$ cat src/rtl/seg_scan_scheduler_pkg.sv
// Shared types and constants for the seven-segment scan scheduler.
package seg_pkg;

  typedef logic [4:0] dig_t;

  localparam dig_t DIG_BLANK = 5'b0_1111;
  localparam int   DOT_BIT   = 4;

  typedef enum logic [1:0] {
    S_BLANK = 2'd0,
    S_ON    = 2'd1,
    S_OFF   = 2'd2
  } scan_state_t;

  // A digit is a suppression candidate only if both the value and the dot are clear.
  function automatic logic dig_is_zero(input dig_t d);
    return (d[DOT_BIT] == 1'b0) && (d[3:0] == 4'd0);
  endfunction

endpackage

$ cat src/rtl/seg_scan_scheduler_if.sv
// Digit frame inputs and scan outputs of the scheduler, grouped as one bus.
interface seg_scan_scheduler_if;
  import seg_pkg::*;

  logic [39:0] i_digits;
  logic        i_lzs_en;
  logic [2:0]  i_bright;
  logic [2:0]  o_cs_pointer;
  dig_t        o_dig_ctrl;
  logic        o_blank;
  logic        o_frame_done;

  modport master (
    output i_digits, i_lzs_en, i_bright,
    input  o_cs_pointer, o_dig_ctrl, o_blank, o_frame_done
  );

  modport slave (
    input  i_digits, i_lzs_en, i_bright,
    output o_cs_pointer, o_dig_ctrl, o_blank, o_frame_done
  );

endinterface

$ cat src/rtl/seg_scan_scheduler_lzs.sv
// Leading-zero suppression for one 4-digit group; the group's last digit is
// always shown so an all-zero group still reads as a single 0.
module seg_lzs
  import seg_pkg::*;
(
  input  logic        i_en,
  input  logic [19:0] i_grp,
  output logic [19:0] o_grp
);

  logic w_chain;

  // Suppression stays active only while every earlier digit was suppressed.
  always_comb begin
    w_chain = i_en;
    o_grp   = i_grp;
    for (int k = 0; k < 3; k++) begin
      if (w_chain && dig_is_zero(i_grp[5*k +: 5])) begin
        o_grp[5*k +: 5] = DIG_BLANK;
      end else begin
        w_chain = 1'b0;
      end
    end
  end

endmodule

$ cat src/rtl/seg_scan_scheduler.sv
// Digit slot scheduler for the 8-digit display: pointer, blank/on/off timing,
// brightness window and a per-frame snapshot with leading-zero suppression.
module seg_scan_scheduler
  import seg_pkg::*;
#(
  parameter int F_CLK     = 50000000,
  parameter int F_SCAN    = 1000,
  parameter int BLANK_CYC = 500
) (
  input  logic                  i_clk,
  input  logic                  i_rst,
  seg_scan_scheduler_if.slave   io_seg
);

  localparam int              SLOT_CYC  = F_CLK / F_SCAN;
  localparam int              CW        = $clog2(SLOT_CYC);
  localparam logic [CW-1:0]   SLOT_LAST = CW'(SLOT_CYC - 1);
  localparam logic [CW-1:0]   CNT_ZERO  = {CW{1'b0}};
  localparam logic [CW-1:0]   CNT_ONE   = {{(CW-1){1'b0}}, 1'b1};
  localparam logic [CW:0]     BLANK_W   = (CW+1)'(BLANK_CYC);
  localparam logic [CW+2:0]   ACT_CYC   = (CW+3)'(SLOT_CYC - BLANK_CYC);

  logic            r_run;
  logic [CW-1:0]   r_slot_cnt;
  logic [2:0]      r_ptr;
  scan_state_t     r_state;
  logic [CW-1:0]   r_on_cyc;
  logic [39:0]     r_frame;
  logic            r_lzs_en;
  dig_t            r_dig;
  logic            r_blank;
  logic            r_frame_done;

  logic            w_wrap;
  logic [CW:0]     w_cnt_inc;
  logic [CW-1:0]   w_cnt_next;
  logic [2:0]      w_ptr_next;
  logic [CW+2:0]   w_br_ext;
  logic [CW+2:0]   w_prod;
  logic [CW-1:0]   w_on_raw;
  logic [CW-1:0]   w_on_calc;
  logic [CW-1:0]   w_on_eff;
  logic [CW:0]     w_on_end;
  scan_state_t     w_state_next;
  logic            w_frame_ld;
  logic [39:0]     w_frame_src;
  logic            w_lzs_src;
  logic [39:0]     w_disp;
  dig_t            w_dig_sel;

  // Slot timing: next counter and pointer, and this slot's on-window length.
  always_comb begin
    w_wrap    = (r_slot_cnt == SLOT_LAST);
    w_cnt_inc = {1'b0, r_slot_cnt} + {{CW{1'b0}}, 1'b1};
    w_br_ext  = {{CW{1'b0}}, io_seg.i_bright} + {{(CW+2){1'b0}}, 1'b1};
    w_prod    = ACT_CYC * w_br_ext;
    w_on_raw  = CW'(w_prod >> 3'd3);
    if (w_on_raw == CNT_ZERO) begin
      w_on_calc = CNT_ONE;
    end else begin
      w_on_calc = w_on_raw;
    end
    // Brightness is only live during cycle 0; afterwards the captured value rules.
    if (r_slot_cnt == CNT_ZERO) begin
      w_on_eff = w_on_calc;
    end else begin
      w_on_eff = r_on_cyc;
    end
    w_on_end = BLANK_W + {1'b0, w_on_eff};
    if (!r_run) begin
      w_cnt_next = CNT_ZERO;
      w_ptr_next = 3'd0;
    end else if (w_wrap) begin
      w_cnt_next = CNT_ZERO;
      w_ptr_next = r_ptr + 3'd1;
    end else begin
      w_cnt_next = w_cnt_inc[CW-1:0];
      w_ptr_next = r_ptr;
    end
  end

  // Frame source: the live inputs on the edge that opens slot 0, else the snapshot.
  always_comb begin
    w_frame_ld = i_rst | ~r_run | (w_wrap & (r_ptr == 3'd7));
    if (w_frame_ld) begin
      w_frame_src = io_seg.i_digits;
      w_lzs_src   = io_seg.i_lzs_en;
    end else begin
      w_frame_src = r_frame;
      w_lzs_src   = r_lzs_en;
    end
    w_dig_sel = w_disp[{3'b000, w_ptr_next} * 6'd5 +: 5];
  end

  seg_lzs u_lzs_lo (
    .i_en  (w_lzs_src),
    .i_grp (w_frame_src[19:0]),
    .o_grp (w_disp[19:0])
  );

  seg_lzs u_lzs_hi (
    .i_en  (w_lzs_src),
    .i_grp (w_frame_src[39:20]),
    .o_grp (w_disp[39:20])
  );

  // Next-state logic for the blank / on / off phases of a slot.
  always_comb begin
    w_state_next = r_state;
    if (!r_run) begin
      w_state_next = S_BLANK;
    end else begin
      case (r_state)
        S_BLANK: begin
          if (w_cnt_inc == BLANK_W) begin
            w_state_next = S_ON;
          end else begin
            w_state_next = S_BLANK;
          end
        end
        S_ON: begin
          if (w_wrap) begin
            w_state_next = S_BLANK;
          end else if (w_cnt_inc == w_on_end) begin
            w_state_next = S_OFF;
          end else begin
            w_state_next = S_ON;
          end
        end
        S_OFF: begin
          if (w_wrap) begin
            w_state_next = S_BLANK;
          end else begin
            w_state_next = S_OFF;
          end
        end
        default: w_state_next = S_BLANK;
      endcase
    end
  end

  // FSM state register.
  always_ff @(posedge i_clk) begin
    if (i_rst) begin
      r_state <= S_BLANK;
    end else begin
      r_state <= w_state_next;
    end
  end

  // Counters and registered outputs; r_run marks that slot 0 has been entered.
  always_ff @(posedge i_clk) begin
    if (i_rst) begin
      r_run        <= 1'b0;
      r_slot_cnt   <= CNT_ZERO;
      r_ptr        <= 3'd0;
      r_on_cyc     <= CNT_ONE;
      r_dig        <= DIG_BLANK;
      r_blank      <= 1'b1;
      r_frame_done <= 1'b0;
    end else begin
      r_run      <= 1'b1;
      r_slot_cnt <= w_cnt_next;
      r_ptr      <= w_ptr_next;
      if (r_run && (r_slot_cnt == CNT_ZERO)) begin
        r_on_cyc <= w_on_calc;
      end
      if (w_cnt_next == CNT_ZERO) begin
        r_dig <= w_dig_sel;
      end
      r_blank      <= (w_state_next != S_ON);
      r_frame_done <= (w_cnt_next == SLOT_LAST) && (w_ptr_next == 3'd7);
    end
  end

  // Frame snapshot, deliberately also loaded while reset is held.
  always_ff @(posedge i_clk) begin
    if (w_frame_ld) begin
      r_frame  <= io_seg.i_digits;
      r_lzs_en <= io_seg.i_lzs_en;
    end
  end

  assign io_seg.o_cs_pointer = r_ptr;
  assign io_seg.o_dig_ctrl   = r_dig;
  assign io_seg.o_blank      = r_blank;
  assign io_seg.o_frame_done = r_frame_done;

endmodule

$ cat src/flat_wrapper.sv
// flat-port wrapper written by rule: the top's interface ports become plain ports
module seg_scan_scheduler_flat import seg_pkg::*;
#(
  parameter int F_CLK     = 50000000,
  parameter int F_SCAN    = 1000,
  parameter int BLANK_CYC = 500
)
  (i_clk, i_rst, io_seg_i_digits, io_seg_i_lzs_en, io_seg_i_bright, io_seg_o_cs_pointer, io_seg_o_dig_ctrl, io_seg_o_blank, io_seg_o_frame_done);
  seg_scan_scheduler_if io_seg_i ();
  input  logic i_clk;
  input  logic i_rst;
  input wire logic [$bits(io_seg_i.i_digits)-1:0] io_seg_i_digits;
  input wire logic [$bits(io_seg_i.i_lzs_en)-1:0] io_seg_i_lzs_en;
  input wire logic [$bits(io_seg_i.i_bright)-1:0] io_seg_i_bright;
  output wire logic [$bits(io_seg_i.o_cs_pointer)-1:0] io_seg_o_cs_pointer;
  output wire logic [$bits(io_seg_i.o_dig_ctrl)-1:0] io_seg_o_dig_ctrl;
  output wire logic [$bits(io_seg_i.o_blank)-1:0] io_seg_o_blank;
  output wire logic [$bits(io_seg_i.o_frame_done)-1:0] io_seg_o_frame_done;
  assign io_seg_i.i_digits = io_seg_i_digits;
  assign io_seg_i.i_lzs_en = io_seg_i_lzs_en;
  assign io_seg_i.i_bright = io_seg_i_bright;
  assign io_seg_o_cs_pointer = io_seg_i.o_cs_pointer;
  assign io_seg_o_dig_ctrl = io_seg_i.o_dig_ctrl;
  assign io_seg_o_blank = io_seg_i.o_blank;
  assign io_seg_o_frame_done = io_seg_i.o_frame_done;
  seg_scan_scheduler #(.F_CLK(F_CLK), .F_SCAN(F_SCAN), .BLANK_CYC(BLANK_CYC)) u_core (.i_clk(i_clk), .i_rst(i_rst), .io_seg(io_seg_i));
endmodule
$ cat config.mk
export PLATFORM = ihp-sg13g2
export DESIGN_NAME = seg_scan_scheduler_flat
export DESIGN_NICKNAME = d
export VERILOG_FILES = /design/src/rtl/seg_scan_scheduler_pkg.sv /design/src/rtl/seg_scan_scheduler_if.sv /design/src/rtl/seg_scan_scheduler_lzs.sv /design/src/rtl/seg_scan_scheduler.sv /design/src/flat_wrapper.sv
export SDC_FILE = /design/constraint.sdc
export NUM_CORES = 1
export LEC_CHECK = 0
export BUFFER_PORTS_ARGS = -buffer_cell sg13g2_buf_2
export CAP_MARGIN = 20
export CORE_UTILIZATION = 25
export DETAILED_ROUTE_END_ITERATION = 8
export PLACE_DENSITY = 0.41
export SYNTH_ARGS = -nofsm -noshare
export SYNTH_HDL_FRONTEND = slang
export SYNTH_SLANG_ARGS = --single-unit
$ cat constraint.sdc
create_clock -name i_clk -period 2.4 [get_ports i_clk]
set_input_delay 0.48 -clock i_clk [delete_from_list [all_inputs] [get_ports i_clk]]
set_output_delay 0.48 -clock i_clk [all_outputs]
set_load 0.005 [all_outputs]
==> results by group, run 1 <==
Final layout
  – Multi-input logic area: 0.005300 mm^2
  – Reg area: ~0.0041 mm^2
  – Fillers: 2666
  – Area Growth Syn to Fin: 17.18%
  – Nets: ~840
  – Share of cells above drive strength 1: 0.1114
  – Ant. Diodes: 0

Run status
  – Failing checks: max-fanout violations
  – Status: finished with violations

Logic synthesis
  – Synth Flop Type: dfrbpq_1
  – Yosys top cell area share: 0.4023
  – Yosys top cell by area: dfrbpq_1
  – Ys Warns: 1
  – Most frequent cell after synthesis: dfrbpq_1
  – Register area share after synthesis: 0.4023
  – Number of synthesized register bits: 83
  – Top cells by count, synth: dfrbpq_1 (83), nor2_1 (60), o21ai_1 (50), mux2_1 (45), a21oi_1 (35)
  – Netlist cell types: 36
  – Syn Area/Cell: 15.82 um^2
  – Cell count after synthesis: 639
  – Top cells by area, synth: dfrbpq_1 (40%), mux2_1 (8.1%), o21ai_1 (4.5%), nor2_1 (4.3%), a21oi_1 (3.1%)
  – Cell area after synthesis: 0.01011 mm^2

Timing
  – Period utilization: 0.8555
  – Max-fanout violation count: 1
  – Setup TNS: 0 ns
  – Fin. Hold Viols: 0
  – Worst Max-Slew Pin Slew: 0.3665 ns
  – Hold WS: 0.2982 ns
  – Post-layout min period: 2.053 ns
  – Final setup viols: 0
  – Final Skew: 0.007563 ns
  – Fmax: 487.0 MHz
  – Slew Viols, Final: 0
  – Rel. slew slack: 0.8538
  – RSZ-0062 raised after global routing: no

Routing
  – Final ANT Viol Nets: 0
  – Vias: 4961
  – Metal4 wire len: 693 um
  – Metal3 WL: 11010 um
  – Wire length per cell: 29.32 um
  – WL Metal2: 12000 um
  – 1st-iter DRT viols: ~230
  – Drc violations: 0
  – Final WL: 23690 um
  – Via density: 6.140
  – Drt first pass iters: 4

Worst setup path
  – Critical Path Sink Type: register
  – Crit Path Class: register to register
  – Largest stage delay on the critical path: 0.26 ns
  – Startpoint Class: register
  – Critical path data arrival time: 2.24 ns
  – CP Cell Sequence: nand4_1 -> buf_1 -> buf_1 -> nor4_2 -> nand3_1 -> a21oi_1 -> a221oi_1 -> a221oi_1 -> and3_1 -> a21o_1
  – Slowest-stage cell, CP: nor4_2
  – RR Endpoint: u_core.io_seg.o_blank$_SDFF_PP1_
  – R2R Setup Slk: 0.35 ns
  – FF-to-FF Start: u_core.r_slot_cnt[3]$_SDFF_PP0_
  – Cell family with most CP delay: simple AND/OR/NAND/NOR gates
  – R2R depth: 10
  – Crit path buf inv count: 2
  – Crit-path max FO: 8
  – WP data required: 2.59 ns

Worst hold path
  – Min-delay worst type: register to register
  – Hold Crit Depth: 2
  – Hold endpoint: u_core.r_frame[26]$_DFF_P_
  – Min-delay src: u_core.r_frame[26]$_DFF_P_

Placed design
  – DP Wirelength: 19070 um
  – Count of buffers from port buffering: 55
  – GP Congestion: 0.4920

CTS
  – PostCTS Resize Cnt: 0
  – CTS max path bufs: 2
  – Clock Sinks: 83
  – Total CTS buffers: 17
  – Worst-skew pair later-pin latency: 0.30 ns
  – CTS tree: built
  – Reg clk slew, reported paths: 0.03 ns
  – Root buffer cell: buf_8
  – Hold bufs inserted after CTS: 0
  – H-tree levels: 4
  – Post-CTS Setup Bufs: 0

Floorplanning
  – Cell Rows: 52
  – Die height: 236.1 um
  – # IOs: 56
  – Total die area: 0.05573 mm^2
  – Tap Count: 0
  – Initial core utilization: 0.2563
  – Core area: 0.03944 mm^2
  – Die X: about 240 um

Global routing
  – Largest net degree at the start of global routing: 17
  – Initial antenna violation count: 0
  – First-pass GRT wire length: 36580 um
  – Vias in the first global route: about 5300
  – GRT Total Usage: 0.05832
  – Total grt overflow: 0

Pwr
  – Pwr Density: 320.2 mW/mm^2
  – Worst vdd ir: about 6.7 mV
  – Lkg Pwr: 1774 nW

Run
  – Max-cap violations: 0
## placed cells by master, fill, tap and decap left out
cell type,count
dfrbpq_1,83
tiehi,83
buf_2,61
nor2_1,60
o21ai_1,50
buf_1,46
mux2_1,45
inv_1,37
a21oi_1,35
nand2_1,34
nor3_1,31
nand3_1,25
xnor2_1,20
nor4_1,20
nor2b_1,18
and2_1,16
nand3b_1,16
buf_16,16
and3_1,14
nand4_1,13
a21o_1,12
a221oi_1,10
nand2b_1,10
a22oi_1,8
and4_1,7
or4_1,5
xor2_1,5
or2_1,5
or3_1,5
mux4_1,5
nor4_2,4
nand2_2,2
nor2_2,2
buf_8,2
a21oi_2,1
nor3_2,1
buf_4,1
## final cells by class
type,count,share of cell area
sequential,83,0.3433
tie,83,0.05086
inverter,24,0.01103
clock inverter,13,0.005974
multi-input combinational,479,0.4475
timing repair buffer,109,0.07813
clock buffer,17,0.06327
## worst min-delay path, cell delays in order (launching register included)
cell and delay (ns):
dfrbpq_1 0.19, nand2_1 0.04, o21ai_1 0.04
## worst max-delay path by stage
stage	start	end	slack (ns)	cells after the start
2_1_floorplan	io_seg_i_bright[2]	u_core.io_seg.o_blank$_SDFF_PP1_	0.66	9
3_3_place_gp	u_core.r_slot_cnt[0]$_SDFF_PP0_	u_core.io_seg.o_blank$_SDFF_PP1_	0.38	10
3_5_place_dp	u_core.r_slot_cnt[3]$_SDFF_PP0_	u_core.io_seg.o_blank$_SDFF_PP1_	0.36	10
4_1_cts	u_core.r_slot_cnt[3]$_SDFF_PP0_	u_core.io_seg.o_blank$_SDFF_PP1_	0.35	10
5_1_grt	u_core.r_slot_cnt[3]$_SDFF_PP0_	u_core.io_seg.o_blank$_SDFF_PP1_	0.16	10
6_report	u_core.r_slot_cnt[3]$_SDFF_PP0_	u_core.io_seg.o_blank$_SDFF_PP1_	0.35	10
## metrics by stage
stage	worst slack (ns)	instances	power, mW	utilization	cell area (um^2)
after CTS	0.3459	808	3.837	0.3003	11840
after global placement	0.3813	778	2.293	0.2795	11020
after global routing	0.1606	808	3.942	0.3003	11840
final	0.3468	808	3.792	0.3003	11840
after detailed placement	0.3601	778	2.293	0.2795	11020
after floorplan	0.6630	721	2.192	-	10700
## cell families after synthesis
logic type / Yosys count / synth area share
other: 1 / 0.0007180
xor gates and xnor gates: 25 / 0.03590
and+or+nand+nor: 288 / 0.2730
muxes: 50 / 0.09963
buffers and inverters: 76 / 0.07270
DFF: 83 / 0.4023
AOI/OAI and AO/OA: 116 / 0.1158
## power by group
| part | switching [mW] | internal (mW) |
|---|---|---|
| Combinational | 0.166 | 0.144 |
| Sequential | 0.0340 | 1.93 |
| Clock | 0.499 | 1.01 |
| Total | 0.699 | 3.09 |
## metal layers
metal	share of wire	vias up	GRT usage
Metal4	0.029	0	0
Metal5	0	-	0
Metal3	0.46	101	0.09912
Metal1	-	2582	-
Metal2	0.51	2278	0.1375
## state kept, by name (all words and copies together) (netlist names)
signal,count
u_core.r_lzs_en,1
u_core.r_slot_cnt,16
u_core.io_seg.o_frame_done,1
u_core.r_frame,40
u_core.io_seg.o_blank,1
u_core.io_seg.o_dig_ctrl,5
u_core.r_on_cyc,13
u_core.r_state,2
u_core.r_run,1
u_core.io_seg.o_cs_pointer,3
Power figures use the tool's default switching activity.
==> inputs of run 2 (changes only) <==
--- a/config.mk
+++ b/config.mk
@@ -7,9 +7,10 @@
 export LEC_CHECK = 0
 export BUFFER_PORTS_ARGS = -buffer_cell sg13g2_buf_2
 export CAP_MARGIN = 20
+export CORE_MARGIN = 20
 export CORE_UTILIZATION = 25
 export DETAILED_ROUTE_END_ITERATION = 8
-export PLACE_DENSITY = 0.41
+export PLACE_DENSITY = 0.42
 export SYNTH_ARGS = -nofsm -noshare
 export SYNTH_HDL_FRONTEND = slang
 export SYNTH_SLANG_ARGS = --single-unit
==> run 2 against run 1 <==
  * The run still ends with max-fanout violations unresolved
  * Sequential power about the same
  * Critical path depth decreased by 1
  * Wire length increased by 0.38%
  * Global-route usage down 0.33 points
  * Non-clock buffer count is the same
  * Sequential share of layout area barely moved
  * Combinational power about the same
  * Clock power is essentially flat
  * Clock skew up 0.00066 ns
  * Via count is 0.10% higher
  * Maximum frequency decreased by 1.9%
  * Flip-flop and latch count unchanged
  * Largest power group unchanged
==> results by group, run 2 (same netlist as run 1, synthesis figures left out) <==
CTS
  – Worst-skew pair later-pin latency: 0.30 ns (about the same)
  – Reg clk slew, reported paths: 0.03 ns (about the same)
  – Root buffer cell: buf_8
  – CTS max path bufs: 2 (unchanged)
  – Clock Sinks: 83 (unchanged)
  – Post-CTS Setup Bufs: 0 (unchanged)
  – CTS tree: built
  – PostCTS Resize Cnt: 0 (unchanged)
  – Hold bufs inserted after CTS: 0 (unchanged)
  – Total CTS buffers: 17 (unchanged)
  – H-tree levels: 4 (unchanged)

Final layout
  – Most frequent cells in the layout: dfrbpq_1 (83), tiehi (83), nor2_1 (60), buf_2 (58), o21ai_1 (50)
  – Largest Register: u_core.r_frame
  – Multi-input logic area: 0.005300 mm^2 (unchanged)
  – Ant. Diodes: 0 (unchanged)
  – Reg area: 0.004066 mm^2 (unchanged)
  – Nets: 843 (unchanged)
  – Max FFs per register: 40 (unchanged)
  – Top flop regs: u_core.r_frame (40), u_core.r_slot_cnt (16), u_core.r_on_cyc (13)
  – Finished Layout Cells: 808 (unchanged)
  – Share of cells above drive strength 1: 0.1077 (-0.003713)
  – Fillers: 2669 (+0.11%)
  – Area Growth Syn to Fin: 17.21% (about the same)

Global routing
  – Largest net degree at the start of global routing: 17 (unchanged)
  – GRT Total Usage: 0.05502 (-0.003303)
  – Vias in the first global route: 5234 (-0.44%)
  – Initial antenna violation count: 0 (unchanged)
  – Total grt overflow: 0 (unchanged)
  – First-pass GRT wire length: 36070 um (-1.4%)

Timing
  – RSZ-0062 raised after global routing: no
  – Hold WS: 0.3056 ns (+0.007392 ns)
  – Rel. slew slack: 0.8299 (-0.02390)
  – Slew Viols, Final: 0 (unchanged)
  – Worst Max-Slew Pin Slew: 0.4264 ns (+0.05993 ns)
  – Period utilization: 0.8718 (+0.01633)
  – Max-fanout violation count: 1 (unchanged)
  – Final setup viols: 0 (unchanged)
  – Post-layout min period: 2.092 ns (+0.03920 ns)
  – Fin. Hold Viols: 0 (unchanged)
  – Fmax: 477.9 MHz (-1.9%)
  – Final Skew: 0.008222 ns (+0.0006596 ns)
  – Setup TNS: 0 ns (unchanged)

Routing
  – Wire length per cell: 29.44 um (+0.38%)
  – 1st-iter DRT viols: 226 (-1.3%)
  – Final WL: 23780 um (+0.38%)
  – Via density: 6.146 (+0.10%)
  – Final ANT Viol Nets: 0 (unchanged)
  – Drt first pass iters: 4 (unchanged)
  – Vias: 4966 (+0.10%)
  – Drc violations: 0 (unchanged)

Placed design
  – GP Congestion: 0.5010 (+1.8%)
  – DP Wirelength: 19480 um (+2.2%)
  – Count of buffers from port buffering: 55 (unchanged)
  – Cell total after placement: 778 (unchanged)

Floorplanning
  – # IOs: 56 (unchanged)
  – Initial core utilization: 0.2563 (unchanged)
  – Tap Count: 0 (unchanged)
  – Die height: 241.1 um (+2.1%)
  – Core area: 0.03944 mm^2 (unchanged)
  – Total die area: 0.05812 mm^2 (+4.3%)
  – Die X: 241.1 um (+2.1%)
  – Cell Rows: 52 (unchanged)

Worst hold path
  – Hold endpoint: u_core.r_frame[26]$_DFF_P_
  – Min-delay src: u_core.r_frame[26]$_DFF_P_
  – Hold Crit Depth: 2 (unchanged)
  – Min-delay worst type: register to register

Worst setup path
  – Largest stage delay on the critical path: 0.33 ns (+0.07 ns)
  – WP data required: 2.57 ns (-0.02 ns)
  – CP Cell Sequence: and4_1 -> and4_1 -> a21o_1 -> buf_2 -> mux2_1 -> nand2b_1 -> a22oi_1 -> o21ai_1 -> o21ai_1
  – Crit-path max FO: 8 (unchanged)
  – R2R Setup Slk: 0.31 ns (-0.04 ns)
  – Startpoint Class: register
  – Crit Path Class: register to register
  – Critical Path Sink Type: register
  – Critical path data arrival time: 2.27 ns (+0.03 ns)
  – R2R depth: 9 (-1)
  – FF-to-FF Start: u_core.r_slot_cnt[3]$_SDFF_PP0_
  – RR Endpoint: u_core.io_seg.o_dig_ctrl[0]$_SDFFE_PP1P_
  – Slowest-stage cell, CP: and4_1

Pwr
  – Worst vdd ir: 3.723 mV (-44%)
  – Lkg Pwr: 1775 nW (about the same)
  – Clock power frac: 0.398 (about the same)
  – Combinational power share: 0.082 (about the same)
  – Seq pwr share: 0.519 (about the same)
  – Power Total: 3.792 mW (about the same)
  – Pint: 3.091 mW (about the same)
  – Pwr Density: 320.1 mW/mm^2 (about the same)
  – Sw Pwr: 0.6990 mW (about the same)
  – Switching share of total power: 0.1843 (about the same)

Run status
  – Failing checks: max-fanout violations
  – Status: finished with violations

Run
  – Max-cap violations: 0 (unchanged)
run 2: cell count changes in the layout (fill, tap and decap cells not counted):
cell / previous run / this run
buf_2: 61 / 58
buf_4: 1 / 0
buf_8: 2 / 3
buf_1: 46 / 49
run 2: worst max-delay path by stage:
| stage | endpoint | slack (ns) | from |
|---|---|---|---|
| 3_5_place_dp | u_core.io_seg.o_dig_ctrl[1]$_SDFFE_PP1P_ | 0.31 | i_rst |
| 3_3_place_gp | u_core.io_seg.o_dig_ctrl[2]$_SDFFE_PP1P_ | 0.36 | u_core.r_slot_cnt[3]$_SDFF_PP0_ |
| 4_1_cts | u_core.io_seg.o_dig_ctrl[2]$_SDFFE_PP1P_ | 0.31 | u_core.r_slot_cnt[3]$_SDFF_PP0_ |
| 2_1_floorplan | u_core.io_seg.o_blank$_SDFF_PP1_ | 0.66 | io_seg_i_bright[2] |
| 6_report | u_core.io_seg.o_dig_ctrl[0]$_SDFFE_PP1P_ | 0.31 | u_core.r_slot_cnt[3]$_SDFF_PP0_ |
| 5_1_grt | u_core.io_seg.o_dig_ctrl[2]$_SDFFE_PP1P_ | 0.13 | u_core.r_slot_cnt[3]$_SDFF_PP0_ |
run 2: area by class of cell:
class                   count  area share
clock inverters            13    0.005972
tie cells                  83     0.05084
flip-flops and latches     83      0.3432
clock buffers              17     0.06325
inverters                  24     0.01103
repair buffers            109     0.07841
multi-input cells         479      0.4473
run 2: through the flow:
| stage | instance area, um^2 | utilization | setup slack, ns |
|---|---|---|---|
| 5_1_grt | 11850 | 0.3004 | 0.1318 |
| 2_1_floorplan | 10700 | - | 0.6630 |
| 4_1_cts | 11850 | 0.3004 | 0.3139 |
| 6_report | 11850 | 0.3004 | 0.3076 |
| 3_3_place_gp | 11030 | 0.2796 | 0.3565 |
| 3_5_place_dp | 11030 | 0.2796 | 0.3109 |
run 2: critical path: cells and delay by family (launching register included):
family                 cells  cell delay [ns]
AOI/OAI and AO/OA          4             0.62
buffers and inverters      1             0.20
DFF                        1             0.25
muxes                      1             0.21
and+or+nand+nor            3             0.68
run 2: layer usage:
layer	GRT usage	vias to the layer above	wire, um
Metal1	-	2583	-
Metal2	0.1296	2325	12100
Metal3	0.09401	58	11270
Metal4	0	0	417
Metal5	0	-	0
run 2: power by group through the flow:
stage	combinational (mW)	clock, mW	sequential [mW]
2_1_floorplan	0.224	0	1.97
3_3_place_gp	0.311	0	1.99
3_5_place_dp	0.310	0	1.99
4_1_cts	0.312	1.55	1.97
5_1_grt	0.348	1.60	1.98
6_report	0.313	1.51	1.97
==> inputs of run 3 (changes only) <==
--- a/config.mk
+++ b/config.mk
@@ -11,6 +11,7 @@
 export CORE_UTILIZATION = 25
 export DETAILED_ROUTE_END_ITERATION = 8
 export PLACE_DENSITY = 0.42
+export REMOVE_ABC_BUFFERS = 1
 export SYNTH_ARGS = -nofsm -noshare
 export SYNTH_HDL_FRONTEND = slang
 export SYNTH_SLANG_ARGS = --single-unit
==> run 3 against run 2 <==
  * The flow still finishes with violations (max-fanout violations)
  * Combinational power shrank 2%
  * Clock power about the same
  * Core utilization about the same
  * Power shrank 0.45%
  * Critical path type unchanged
  * Highest routed layer unchanged
==> results by group, run 3 (same netlist as run 1, synthesis figures left out) <==
Run status
  – Failing checks: max-fanout violations
  – Status: finished with violations

Worst setup path
  – Critical path data arrival time: 2.33 ns (+0.06 ns)
  – WP data required: 2.58 ns (about the same)
  – Slowest-stage cell, CP: and4_1
  – CP Cell Sequence: and4_1 -> and4_1 -> a21o_1 -> buf_4 -> buf_1 -> nor4_1 -> nor3_1 -> a21oi_1 -> o21ai_1 -> o21ai_1
  – Crit-path max FO: 8 (unchanged)
  – Critical Path Sink Type: register
  – Cell family with most CP delay: simple AND/OR/NAND/NOR gates
  – Largest stage delay on the critical path: 0.34 ns (about the same)
  – Crit Path Class: register to register
  – Startpoint Class: register
  – Crit path buf inv count: 2 (+1)

Final layout
  – Max FFs per register: 40 (unchanged)
  – Share of cells above drive strength 1: 0.1088 (+0.001103)
  – Multi-input logic area: 0.005303 mm^2 (about the same)
  – Finished Cell Area: 0.01184 mm^2 (about the same)
  – Ant. Diodes: 0 (unchanged)
  – Largest Register: u_core.r_frame
  – Fillers: 2700 (+1.2%)
  – Nets: 844 (+0.12%)
  – Most frequent cells in the layout: dfrbpq_1 (83), tiehi (83), nor2_1 (59), buf_2 (58)
  – Area Growth Syn to Fin: 17.14% (about the same)
  – Top flop regs: u_core.r_frame (40), u_core.r_slot_cnt (16), u_core.r_on_cyc (13)
  – Reg area: 0.004066 mm^2 (unchanged)
  – Finished Layout Cells: 809 (+0.12%)

Timing
  – Fmax: 464.9 MHz (-2.7%)
  – Worst Max-Slew Pin Slew: 0.3172 ns (-0.1092 ns)
  – Max-fanout violation count: 1 (unchanged)
  – Final setup viols: 0 (unchanged)
  – Fin. Hold Viols: 0 (unchanged)
  – Period utilization: 0.8963 (+0.02446)
  – Rel. slew slack: 0.8735 (+0.04355)
  – Slew Viols, Final: 0 (unchanged)
  – RSZ-0062 raised after global routing: no
  – Post-layout min period: 2.151 ns (+0.05871 ns)
  – Final Skew: 0.004775 ns (-0.003447 ns)

CTS
  – Reg clk slew, reported paths: 0.03 ns (about the same)
  – Clock Sinks: 83 (unchanged)
  – CTS max path bufs: 2 (unchanged)
  – CTS tree: built
  – Root buffer cell: buf_8
  – Hold bufs inserted after CTS: 0 (unchanged)
  – Worst-skew pair later-pin latency: 0.30 ns (about the same)
  – H-tree levels: 4 (unchanged)
  – Total CTS buffers: 17 (unchanged)

Run
  – Max-cap violations: 0 (unchanged)

Pwr
  – Lkg Pwr: 1765 nW (-0.54%)
  – Pwr Density: 318.8 mW/mm^2 (-0.39%)
  – Seq pwr share: 0.521 (+0.002)
  – Clock power frac: 0.397 (about the same)
  – Sw Pwr: 0.6851 mW (-2.0%)
  – Worst vdd ir: 6.096 mV (+64%)
  – Combinational power share: 0.081 (about the same)
  – Pint: 3.088 mW (-0.10%)
  – Switching share of total power: 0.1815 (-0.002853)

Global routing
  – Metal4 Usage GRT: 0.001273 (+0.001273)
  – Total grt overflow: 0 (unchanged)
  – GRT Max-Usage Layer: Metal2
  – Largest net degree at the start of global routing: 17 (unchanged)
  – Initial antenna violation count: 0 (unchanged)
  – Metal3 GRT Util: 0.09014 (-0.003876)
  – Metal2 Use GR: 0.1355 (+0.005915)
  – Vias in the first global route: 5313 (+1.5%)
  – GRT Total Usage: 0.05551 (+0.0004954)
  – First-pass GRT wire length: 36570 um (+1.4%)

Routing
  – Drt first pass iters: 4 (unchanged)
  – Metal4 wire len: 731 um (+75%)
  – Final WL: 23850 um (+0.28%)
  – Via density: 6.192 (+0.74%)
  – WL Metal2: 12740 um (+5.2%)
  – Metal3 WL: 10380 um (-7.8%)
  – Wire length per cell: 29.48 um (+0.15%)
  – 1st-iter DRT viols: 250 (+11%)
  – Drc violations: 0 (unchanged)
  – Vias: 5009 (+0.87%)
  – Final ANT Viol Nets: 0 (unchanged)

Floorplanning
  – Die X: 241.1 um (unchanged)
  – Total die area: 0.05812 mm^2 (unchanged)
  – Initial core utilization: 0.2563 (unchanged)
  – # IOs: 56 (unchanged)
  – Cell Rows: 52 (unchanged)
  – Tap Count: 0 (unchanged)
  – Die height: 241.1 um (unchanged)
  – Core area: 0.03944 mm^2 (unchanged)

Worst hold path
  – Min-delay worst type: register to register

Placed design
  – Count of buffers from port buffering: 55 (unchanged)
  – Cell total after placement: 777 (-0.13%)
  – Area after DPL: 0.01100 mm^2 (-0.30%)
  – GP Congestion: 0.5177 (+3.3%)
  – DP Wirelength: 19560 um (+0.38%)
[run 3: area by class of cell]
type / instances / area share
Clock inverter: 13 / 0.005976
Clock buffer: 17 / 0.06329
Inverter: 24 / 0.01103
Tie cell: 83 / 0.05087
Multi-Input combinational cell: 479 / 0.4479
Timing Repair Buffer: 110 / 0.07754
Sequential cell: 83 / 0.3434
[run 3: per-stage QoR]
stage / power [mW] / setup WS [ns] / TNS, ns / utilization / hold slack (ns)
after floorplan: 2.171 / -0.005482 / -0.007925 / - / 0.2724
after global placement: 2.290 / 0.2005 / 0 / 0.2788 / 0.2917
after detailed placement: 2.290 / 0.1560 / 0 / 0.2788 / 0.2970
after CTS: 3.812 / 0.1551 / 0 / 0.2996 / 0.3045
after global routing: 3.907 / 0.03914 / 0 / 0.3002 / 0.3270
final: 3.775 / 0.2489 / 0 / 0.3002 / 0.3016
[run 3: path summary, 6_finish.rpt]
check | from | endpoint | slack, ns | cells past startpoint
setup / recovery | u_core.r_slot_cnt[3]$_SDFF_PP0_ | u_core.io_seg.o_dig_ctrl[0]$_SDFFE_PP1P_ | 0.25 | 10
hold / removal | u_core.r_frame[6]$_DFF_P_ | u_core.r_frame[6]$_DFF_P_ | 0.30 | 2
setup reg to reg | u_core.r_slot_cnt[3]$_SDFF_PP0_ | u_core.io_seg.o_dig_ctrl[0]$_SDFFE_PP1P_ | 0.25 | 10
hold reg to reg | u_core.r_frame[6]$_DFF_P_ | u_core.r_frame[6]$_DFF_P_ | 0.30 | 2
[run 3: repair_timing]
| item | CTS | global route |
|---|---|---|
| resized for setup | 0 | 1 |
| setup buffers | 0 | 2 |
| endpoints found under the setup margin | 0 | 7 |
[run 3: tightest hold or removal path: cells and delay by family (launching register included)]
family             cells  cell delay, ns
DFF                    1            0.19
and+or+nand+nor        1            0.04
AOI/OAI and AO/OA      1            0.04
[run 3: routing by layer]
metal / part of all wire / vias up
Metal1: - / 2591
Metal2: 0.53 / 2314
Metal3: 0.44 / 104
Metal4: 0.031 / 0
Metal5: 0 / -
[run 3: power groups by stage]
stage,registers [mW],clock network [mW],logic [mW]
final,1.97,1.50,0.308
after global routing,1.97,1.59,0.344
after CTS,1.97,1.54,0.308
after detailed placement,1.98,0,0.306
after global placement,1.98,0,0.307
after floorplan,1.97,0,0.201
